File: src/rtl/mem_port_arbiter_pkg.sv
// Shared encodings for the two-port data-memory arbiter.
// Holds the lock-state encoding and the requester index constants.
// No logic; imported by the arbiter top and its round-robin picker.
package mem_port_arbiter_pkg;

  typedef enum logic [1:0] {
    UNLOCKED = 2'd0,
    LOCKED_0 = 2'd1,
    LOCKED_1 = 2'd2
  } lock_state_e;

  localparam logic REQ_0 = 1'b0;
  localparam logic REQ_1 = 1'b1;

endpackage

File: src/rtl/mem_port_arbiter_rr_arb2.sv
// Two-way round-robin grant picker with per-requester mask.
// Latency: purely combinational, grant in the request cycle.
// Backpressure: a masked or losing requester simply sees no grant and holds.
module rr_arb2
  import mem_port_arbiter_pkg::*;
(
  input  logic       req_0,
  input  logic       req_1,
  input  logic       last_grant,
  input  logic [1:0] mask,
  output logic       gnt_0,
  output logic       gnt_1
);

  logic w_req_0;
  logic w_req_1;

  assign w_req_0 = req_0 & ~mask[0];
  assign w_req_1 = req_1 & ~mask[1];

  // Lone eligible requester wins; on conflict the one not served last wins.
  always_comb begin
    gnt_0 = 1'b0;
    gnt_1 = 1'b0;
    if (w_req_0 && w_req_1) begin
      gnt_0 = (last_grant == REQ_1);
      gnt_1 = (last_grant == REQ_0);
    end else begin
      gnt_0 = w_req_0;
      gnt_1 = w_req_1;
    end
  end

endmodule

File: src/rtl/mem_port_arbiter.sv
// Arbitrates two requesters onto one data-memory port; MEM_ARB_LOCK_EN adds bus locking.
// Latency: grant combinational (N), memory strobes N+1, read response N+2.
// Backpressure: losers see gnt low and hold their request; a grant is accepted every cycle.
module mem_port_arbiter
  import mem_port_arbiter_pkg::*;
#(
  parameter int WIDTH      = 32,
  parameter int DEPTH_LOG2 = 10
) (
  input  logic             clk,
  input  logic             rst_n,
  input  logic             req_0,
  input  logic             req_1,
  input  logic             we_0,
  input  logic             we_1,
  input  logic [WIDTH-1:0] addr_0,
  input  logic [WIDTH-1:0] addr_1,
  input  logic [WIDTH-1:0] wdata_0,
  input  logic [WIDTH-1:0] wdata_1,
  input  logic             lock_0,
  input  logic             lock_1,
  output logic             gnt_0,
  output logic             gnt_1,
  output logic             rvalid_0,
  output logic             rvalid_1,
  output logic [WIDTH-1:0] rdata_0,
  output logic [WIDTH-1:0] rdata_1,
  output logic             Memread,
  output logic             Memwrite,
  output logic [WIDTH-1:0] mem_addr,
  output logic [WIDTH-1:0] mem_wdata,
  input  logic [WIDTH-1:0] mem_rdata
);

  // Only the low DEPTH_LOG2 word-address bits reach the memory.
  localparam logic [WIDTH-1:0] ADDR_MASK = ~({WIDTH{1'b1}} << DEPTH_LOG2);

  logic             w_gnt_0;
  logic             w_gnt_1;
  logic             w_gnt_any;
  logic [1:0]       w_mask;
  logic             w_we;
  logic [WIDTH-1:0] w_addr;
  logic [WIDTH-1:0] w_wdata;

  logic             r_last_grant;
  logic             r_mem_rd;
  logic             r_mem_wr;
  logic [WIDTH-1:0] r_mem_addr;
  logic [WIDTH-1:0] r_mem_wdata;
  logic             r_req_id;
  logic             r_rvalid_0;
  logic             r_rvalid_1;
  logic [WIDTH-1:0] r_rdata_0;
  logic [WIDTH-1:0] r_rdata_1;

  rr_arb2 u_rr_arb2 (
    .req_0      (req_0),
    .req_1      (req_1),
    .last_grant (r_last_grant),
    .mask       (w_mask),
    .gnt_0      (w_gnt_0),
    .gnt_1      (w_gnt_1)
  );

`ifdef MEM_ARB_LOCK_EN
  lock_state_e r_lock_state;
  lock_state_e w_lock_next;

  // Lock state register.
  always_ff @(posedge clk or negedge rst_n) begin
    if (!rst_n) r_lock_state <= UNLOCKED;
    else        r_lock_state <= w_lock_next;
  end

  // Locked owner masks the other side; only a grant to someone moves the lock,
  // so an owner that drops req keeps the bus reserved.
  always_comb begin
    w_lock_next = r_lock_state;
    w_mask      = 2'b00;
    case (r_lock_state)
      LOCKED_0: w_mask = 2'b10;
      LOCKED_1: w_mask = 2'b01;
      default:  w_mask = 2'b00;
    endcase
    if (w_gnt_0)      w_lock_next = lock_0 ? LOCKED_0 : UNLOCKED;
    else if (w_gnt_1) w_lock_next = lock_1 ? LOCKED_1 : UNLOCKED;
  end
`else
  logic w_unused_lock;
  assign w_unused_lock = lock_0 | lock_1;
  assign w_mask        = 2'b00;
`endif

  assign gnt_0     = w_gnt_0;
  assign gnt_1     = w_gnt_1;
  assign w_gnt_any = w_gnt_0 | w_gnt_1;
  assign w_we      = w_gnt_1 ? we_1    : we_0;
  assign w_addr    = w_gnt_1 ? addr_1  : addr_0;
  assign w_wdata   = w_gnt_1 ? wdata_1 : wdata_0;

  // Remember who was served last; reset favours requester 0 on first conflict.
  always_ff @(posedge clk or negedge rst_n) begin
    if (!rst_n)         r_last_grant <= REQ_1;
    else if (w_gnt_any) r_last_grant <= w_gnt_1 ? REQ_1 : REQ_0;
  end

  // Register the granted command for the memory cycle; strobes last one cycle.
  always_ff @(posedge clk or negedge rst_n) begin
    if (!rst_n) begin
      r_mem_rd    <= 1'b0;
      r_mem_wr    <= 1'b0;
      r_mem_addr  <= '0;
      r_mem_wdata <= '0;
      r_req_id    <= REQ_0;
    end else begin
      r_mem_rd <= w_gnt_any & ~w_we;
      r_mem_wr <= w_gnt_any &  w_we;
      if (w_gnt_any) begin
        r_mem_addr  <= w_addr & ADDR_MASK;
        r_mem_wdata <= w_wdata;
        r_req_id    <= w_gnt_1;
      end
    end
  end

  // Capture read data at the end of the memory cycle and route it back.
  always_ff @(posedge clk or negedge rst_n) begin
    if (!rst_n) begin
      r_rvalid_0 <= 1'b0;
      r_rvalid_1 <= 1'b0;
      r_rdata_0  <= '0;
      r_rdata_1  <= '0;
    end else begin
      r_rvalid_0 <= r_mem_rd & (r_req_id == REQ_0);
      r_rvalid_1 <= r_mem_rd & (r_req_id == REQ_1);
      if (r_mem_rd && (r_req_id == REQ_0)) r_rdata_0 <= mem_rdata;
      if (r_mem_rd && (r_req_id == REQ_1)) r_rdata_1 <= mem_rdata;
    end
  end

  assign Memread   = r_mem_rd;
  assign Memwrite  = r_mem_wr;
  assign mem_addr  = r_mem_addr;
  assign mem_wdata = r_mem_wdata;
  assign rvalid_0  = r_rvalid_0;
  assign rvalid_1  = r_rvalid_1;
  assign rdata_0   = r_rdata_0;
  assign rdata_1   = r_rdata_1;

endmodule

File: config.mk
export PLATFORM = asap7
export DESIGN_NAME = mem_port_arbiter
export DESIGN_NICKNAME = d
export VERILOG_FILES = /design/src/rtl/mem_port_arbiter_pkg.sv /design/src/rtl/mem_port_arbiter_rr_arb2.sv /design/src/rtl/mem_port_arbiter.sv
export SDC_FILE = /design/constraint.sdc
export NUM_CORES = 1
export LEC_CHECK = 0
export BUFFER_PORTS_ARGS = -buffer_cell BUFx3_ASAP7_75t_R
export CELL_PAD_IN_SITES_DETAIL_PLACEMENT = 1
export CELL_PAD_IN_SITES_GLOBAL_PLACEMENT = 1
export CORE_ASPECT_RATIO = 0.5
export CORE_MARGIN = 1
export CORE_UTILIZATION = 36
export CORNER = TC
export DETAILED_ROUTE_END_ITERATION = 12
export PLACE_DENSITY = 0.93
export SYNTH_ARGS = -nofsm -noshare
export SYNTH_HDL_FRONTEND = slang
export SYNTH_HIERARCHICAL = 1
export SYNTH_MINIMUM_KEEP_SIZE = 0
export SYNTH_SLANG_ARGS = --single-unit
File: constraint.sdc
# times in ps, capacitances in fF
create_clock -name clk -period 300 [get_ports clk]
set_input_delay 30 -clock clk [delete_from_list [all_inputs] [get_ports clk]]
set_output_delay 30 -clock clk [all_outputs]
set_load 0.5 [all_outputs]
==> impl_metrics.csv, run 1 <==
group,metric,value,unit
worst_setup_path,crit_path_top_delay_cell,"DFFASRHQNx1",
synthesis,netlist_area,80.9,µm²
job,maxCapViolations,0,
worst_setup_path,cp_num_cells,5,
worst_setup_path,path_class,"flop to primary output",
clocking,clk_pin_slew,38,ps
clocking,root_buffer,"BUFx4",
worst_setup_path,crit_chain,"INVx2, AND3x1, NOR2x1, BUFx10, BUFx3",
detailed_routing,drt_iter0_drc,154,
detailed_routing,drt_pass1_iterations,4,
place,place.gp.congestion,0.558,
sta,min_period_over_period,96.9,%
detailed_routing,num_vias,7280,
power_and_ir_drop,peakVddDrop,0.00589,V
sta,period_minus_slack,291,ps
finish,diodes,0,
finish,fin_nets,1273,
worst_setup_path,cp-start-kind,"flop",
clocking,cts_made_buffers,9,
grt,first_global_vias,7531,
place,placedCellCount,999,
sta,worst_pin_slew,133,ps
die,die_h,12.6,µm
place,detailed_place_hpwl,1620,µm
grt,grt_use_total,10.9,%
sta,grt_setup_unrepaired,"yes",
synthesis,synth_cells,595,
worst_setup_path,crit_fanout,23,
sta,drv_slew,0,
synthesis,avgSynthCellArea,0.136,µm²
worst_hold_path,min_path_type,"input port to flop",
detailed_routing,drc_errors,0,
grt,grt_start_max_net_pins,54,
sta,slew_headroom,58.5,%
finish,stdcell_area,121,µm²
worst_setup_path,cp-end-kind,"primary output",
place,io_buffers,233,
die,die_area,292,µm²
sta,timing.final.ws_setup,9.28,ps
worst_setup_path,critical-path-top-delay-family,"buffers and inverters",
sta,finalClockSkew,6.04,ps
synthesis,ys_seq_area_share,52.5,%
die,rows,38,
sta,setup_viol_count_final,0,
worst_setup_path,crit_required,270,ps
detailed_routing,wirelength,2640,µm
sta,fin_setup_tns,0,ps
sta,hold_slack,2.30,ps
sta,hold_viol_final,0,
worst_setup_path,r2r_cells,7,
worst_setup_path,cp_num_buf_inv,3,
grt,grt_pass1_wl,4040,µm
finish,final_cells,1186,
finish,final_cell_mix,"BUFx3 (241), BUFx2 (170), DFFASRHQNx1 (112), TIEHIx1 (112), INVx1 (112)",
finish,final_layout_size_suffix_gt1_share,47.7,%
worst_setup_path,crit_arrival,261,ps
run_status,status,"completed",
power_and_ir_drop,p_total,1.45,mW
synthesis,ys_ff_latch,112,
sta,fmax,3440,MHz
detailed_routing,antenna_left,0,
place,place_ws,40.9,ps
finish,final_common_cell,"BUFx3",
synthesis,yosys_warnings,33,
die,ios,302,
worst_hold_path,holdPathStages,4,
synthesis,synth_cell_types,21,
power_and_ir_drop,power_density,11900,nW/µm²
clocking,htreeDepth,3,
clocking,cts_buffer_depth,2,
finish,final_util,55.9,%
detailed_routing,viasPerCell,6.14,
worst_setup_path,r2r_setup_slack,34,ps
power_and_ir_drop,p_leak,89.6,nW
finish,fill_cells,1636,
die,coreArea,217,µm²
place,placed_cell_area,106,µm²
worst_setup_path,slowest_delay,66,ps
die,die_x,23.2,µm
clocking,clkLatencyLatePin,71,ps
die,start_util,37.2,%
clocking,tritoncts,"done",
grt,globalRouteOverflowTotal,0,
detailed_routing,routedWlPerCell,2.23,µm
finish,syn_to_final_growth,50.2,%
clocking,cts.sinks,112,
[Yosys cell counts]
cell | instances | share of area (%)
DFFASRHQNx1 | 112 | 52
INVx2 | 3 | 0.22
NOR2x1 | 74 | 8.0
OA211x2 | 1 | 0.14
OR3x1 | 42 | 4.5
AND3x1 | 33 | 3.6
OA21x2 | 42 | 5.3
BUFx6f | 8 | 1.4
BUFx3 | 4 | 0.43
AO31x2 | 1 | 0.29
TIEHIx1 | 1 | 0.054
NAND2x1 | 3 | 0.32
AO21x1 | 66 | 7.1
BUFx2 | 42 | 3.8
BUFx12f | 3 | 0.97
NOR2x2 | 1 | 0.18
INVx1 | 113 | 6.1
OAI21x1 | 2 | 0.29
TIELOx1 | 1 | 0.054
AND2x2 | 42 | 4.5
OR2x2 | 1 | 0.11
[repair_timing]
item	CTS	global route
endpoints found under the setup margin	2	3
setup buffers	0	0
hold endpoints to repair	136	9
resized for setup	8	4
hold buffers	161	9
cloned	0	1
[worst register-to-register path, delay by kind of cell, from the launching register on]
family	cells	stage delay [ps]
AOI/OAI and AO/OA	2	45
buffers and inverters	4	101
DFF	1	66
and+or+nand+nor	1	37
[cell type report]
class	count	area [µm²]	area share, %
inverters	116	5.13	4.23
tie cells	136	5.95	4.90
well taps	76	2.22	1.82
clock buffers	10	1.12	0.924
multi-input cells	308	27.8	22.9
clock inverters	6	1.55	1.27
repair buffers	422	35.2	29.0
flip-flops and latches	112	42.5	35.0
[per-layer routing]
layer	routed length, µm	vias up	global-route usage, %
M7	0	-	0
M6	0	0	0
M5	211	0	4.97
M4	212	207	3.34
M3	1420	526	24.8
M2	801	3861	20.1
M1	-	2686	-
[logic make-up after synthesis]
group           synth area share, %
compound gates                 13.2
buf+inv                        13.0
flops                          52.5
simple gates                   21.3
other cells                   0.108
[final timing paths]
path                                    start      endpoint
worst min-delay path            mem_rdata[14]   rdata_0[14]
worst min register to register    rdata_0[13]   rdata_0[13]
max in group asynchronous               rst_n   mem_addr[3]
min in group asynchronous               rst_n  r_last_grant
worst max register to register   r_last_grant       Memread
worst max-delay path             r_last_grant         gnt_1
[sequential cells by signal, summed over array words and instances (netlist names), 10 cells and up]
name,count
mem_wdata,32
rdata_0,32
rdata_1,32
mem_addr,10
[report_power, final]
| part | total (mW) | switching [mW] | internal [mW] |
|---|---|---|---|
| Clock | 0.258 | 0.172 | 0.0861 |
| Sequential | 0.603 | 0.0705 | 0.533 |
| Combinational | 0.585 | 0.236 | 0.349 |
| Total | 1.45 | 0.479 | 0.968 |
No activity file was read; power rests on OpenSTA's default activity.
==> run 2: changes to the inputs <==
==> constraint.sdc (replaced) <==
# times in ps, capacitances in fF
create_clock -name clk -period 300 [get_ports clk]
set_input_delay 90 -clock clk [delete_from_list [all_inputs] [get_ports clk]]
set_output_delay 90 -clock clk [all_outputs]
set_load 0.5 [all_outputs]
==> run 2 against run 1 <==
Effect of this change:
- the run now ends with setup timing unresolved
- global-route usage shrank 2.0 points
- via count shrank 13%
- routed wire length shrank 18%
- maximum frequency shrank 5.5%
- setup slack lost 17 ps
- cell count shrank 14%
- sequential share of layout area grew 3.9 points
- die area is the same
- flip-flop and latch count is the same
- combinational power shrank 8.7%
- largest power group unchanged
==> impl_metrics.csv, run 2 (synthesized netlist as in run 1, its figures left out) <==
group,metric,value,unit
die,rows,38,
detailed_routing,routedWlPerCell,2.11,µm
sta,fmax,3250,MHz
die,ios,302,
sta,min_period_over_period,103,%
clocking,cts_buffer_depth,2,
detailed_routing,drt_pass1_iterations,4,
sta,hold_viol_final,0,
worst_setup_path,cp-end-kind,"primary output",
detailed_routing,drt_iter0_drc,93,
grt,first_global_vias,6425,
job,maxCapViolations,0,
finish,final_cell_mix,"BUFx3 (251), DFFASRHQNx1 (112), TIEHIx1 (112), INVx1 (112), NOR2x1 (74)",
finish,diodes,0,
place,place.gp.congestion,0.561,
clocking,cts_made_buffers,9,
finish,final_common_cell,"BUFx3",
worst_setup_path,crit_required,210,ps
power_and_ir_drop,p_total,1.39,mW
worst_setup_path,path_class,"flop to primary output",
worst_hold_path,min_path_type,"input port to asynchronous set/reset pin",
place,placed_cell_area,106,µm²
place,io_buffers,233,
power_and_ir_drop,p_leak,78.3,nW
detailed_routing,num_vias,6333,
finish,stdcell_area,109,µm²
detailed_routing,drc_errors,0,
worst_setup_path,crit_arrival,218,ps
die,die_h,12.6,µm
detailed_routing,antenna_left,0,
power_and_ir_drop,peakVddDrop,0.00558,V
sta,drv_slew,0,
worst_setup_path,cp-start-kind,"flop",
clocking,tritoncts,"done",
grt,grt_start_max_net_pins,44,
run_status,status,"finished, violations left",
sta,timing.final.ws_setup,-7.74,ps
grt,grt_use_total,8.93,%
die,coreArea,217,µm²
grt,grt_pass1_wl,3330,µm
detailed_routing,wirelength,2160,µm
run_status,violations,"setup timing",
clocking,root_buffer,"BUFx4",
sta,grt_setup_unrepaired,"yes",
clocking,htreeDepth,3,
sta,setup_viol_count_final,1,
grt,globalRouteOverflowTotal,0,
die,start_util,37.2,%
clocking,clk_pin_slew,38,ps
sta,slew_headroom,63.7,%
finish,final_layout_size_suffix_gt1_share,38.8,%
clocking,clkLatencyLatePin,72,ps
clocking,cts.sinks,112,
sta,period_minus_slack,308,ps
finish,fin_nets,1110,
finish,fill_cells,1539,
finish,syn_to_final_growth,35.1,%
power_and_ir_drop,power_density,12800,nW/µm²
place,detailed_place_hpwl,1670,µm
die,die_area,292,µm²
worst_setup_path,crit_fanout,3,
sta,finalClockSkew,7.43,ps
sta,worst_pin_slew,116,ps
die,die_x,23.2,µm
detailed_routing,viasPerCell,6.19,
[run 2: cell types whose count changed in the layout (fill, tap and decap cells not counted), sizes merged]
cell	delta
BUF	-163
INV	+1
CKINVDC	-1
[run 2: worst max-delay path, stage by stage, from the launching register on]
cell and delay [ps]:
DFFASRHQNx1 68, INVx2 15, AND3x1 27, NOR2x1 13, BUFx3 21
[run 2: area by class of cell]
cell class,instances,area [µm²],share of cell area [%]
timing repair buffer,259,23.1,21.2
clock inverter,6,1.40,1.28
tap,76,2.22,2.03
multi-input combinational,308,27.8,25.5
clock buffer,10,1.12,1.03
tie,136,5.95,5.44
inverter,116,5.15,4.71
sequential,112,42.5,38.9
[run 2: timing repair]
item,CTS,global route
setup buffers,4,0
gates cloned,0,0
gates resized for setup,2,0
setup endpoints to repair,3,2
hold buffers,0,0
pin swaps,1,2
[run 2: worst paths after layout]
kind	startpoint	end	slack, ps	cells past startpoint
worst max-delay path	r_last_grant	gnt_1	-8	4
worst min-delay path	rst_n	rdata_0[9]	17	1
min in group clk	we_1	Memread	21	2
worst max register to register	r_last_grant	mem_wdata[16]	24	7
worst min register to register	rdata_0[27]	rdata_0[27]	69	2
max in group asynchronous	rst_n	mem_wdata[16]	188	2
[run 2: per-layer routing]
metal,up-vias,wire length (µm),global-route usage (%)
M7,-,0,0
M6,0,0,0
M5,0,172,4.20
M4,199,185,3.39
M3,431,1100,19.2
M2,3343,693,16.9
M1,2360,-,-
[run 2: through the flow]
stage               setup slack (ps)  utilization (%)  hold WS, ps  cells  setup TNS (ps)
global placement                3.79             49.0         70.1   1003               0
finish                         -7.74             50.3         17.4   1023           -7.74
CTS                            -8.98             50.3         19.5   1023           -8.98
detailed placement            -0.203             49.0         70.6   1003          -0.203
floorplan                       43.5                -         63.3    729               0
global route                   -18.9             50.3         14.9   1023           -26.8
[run 2: power breakdown]
part / switching, mW / leakage (nW) / internal [mW]
clock: 0.174 / 2.47 / 0.0867
combinational: 0.213 / 56.4 / 0.321
sequential: 0.0667 / 19.4 / 0.533
total: 0.453 / 78.3 / 0.940
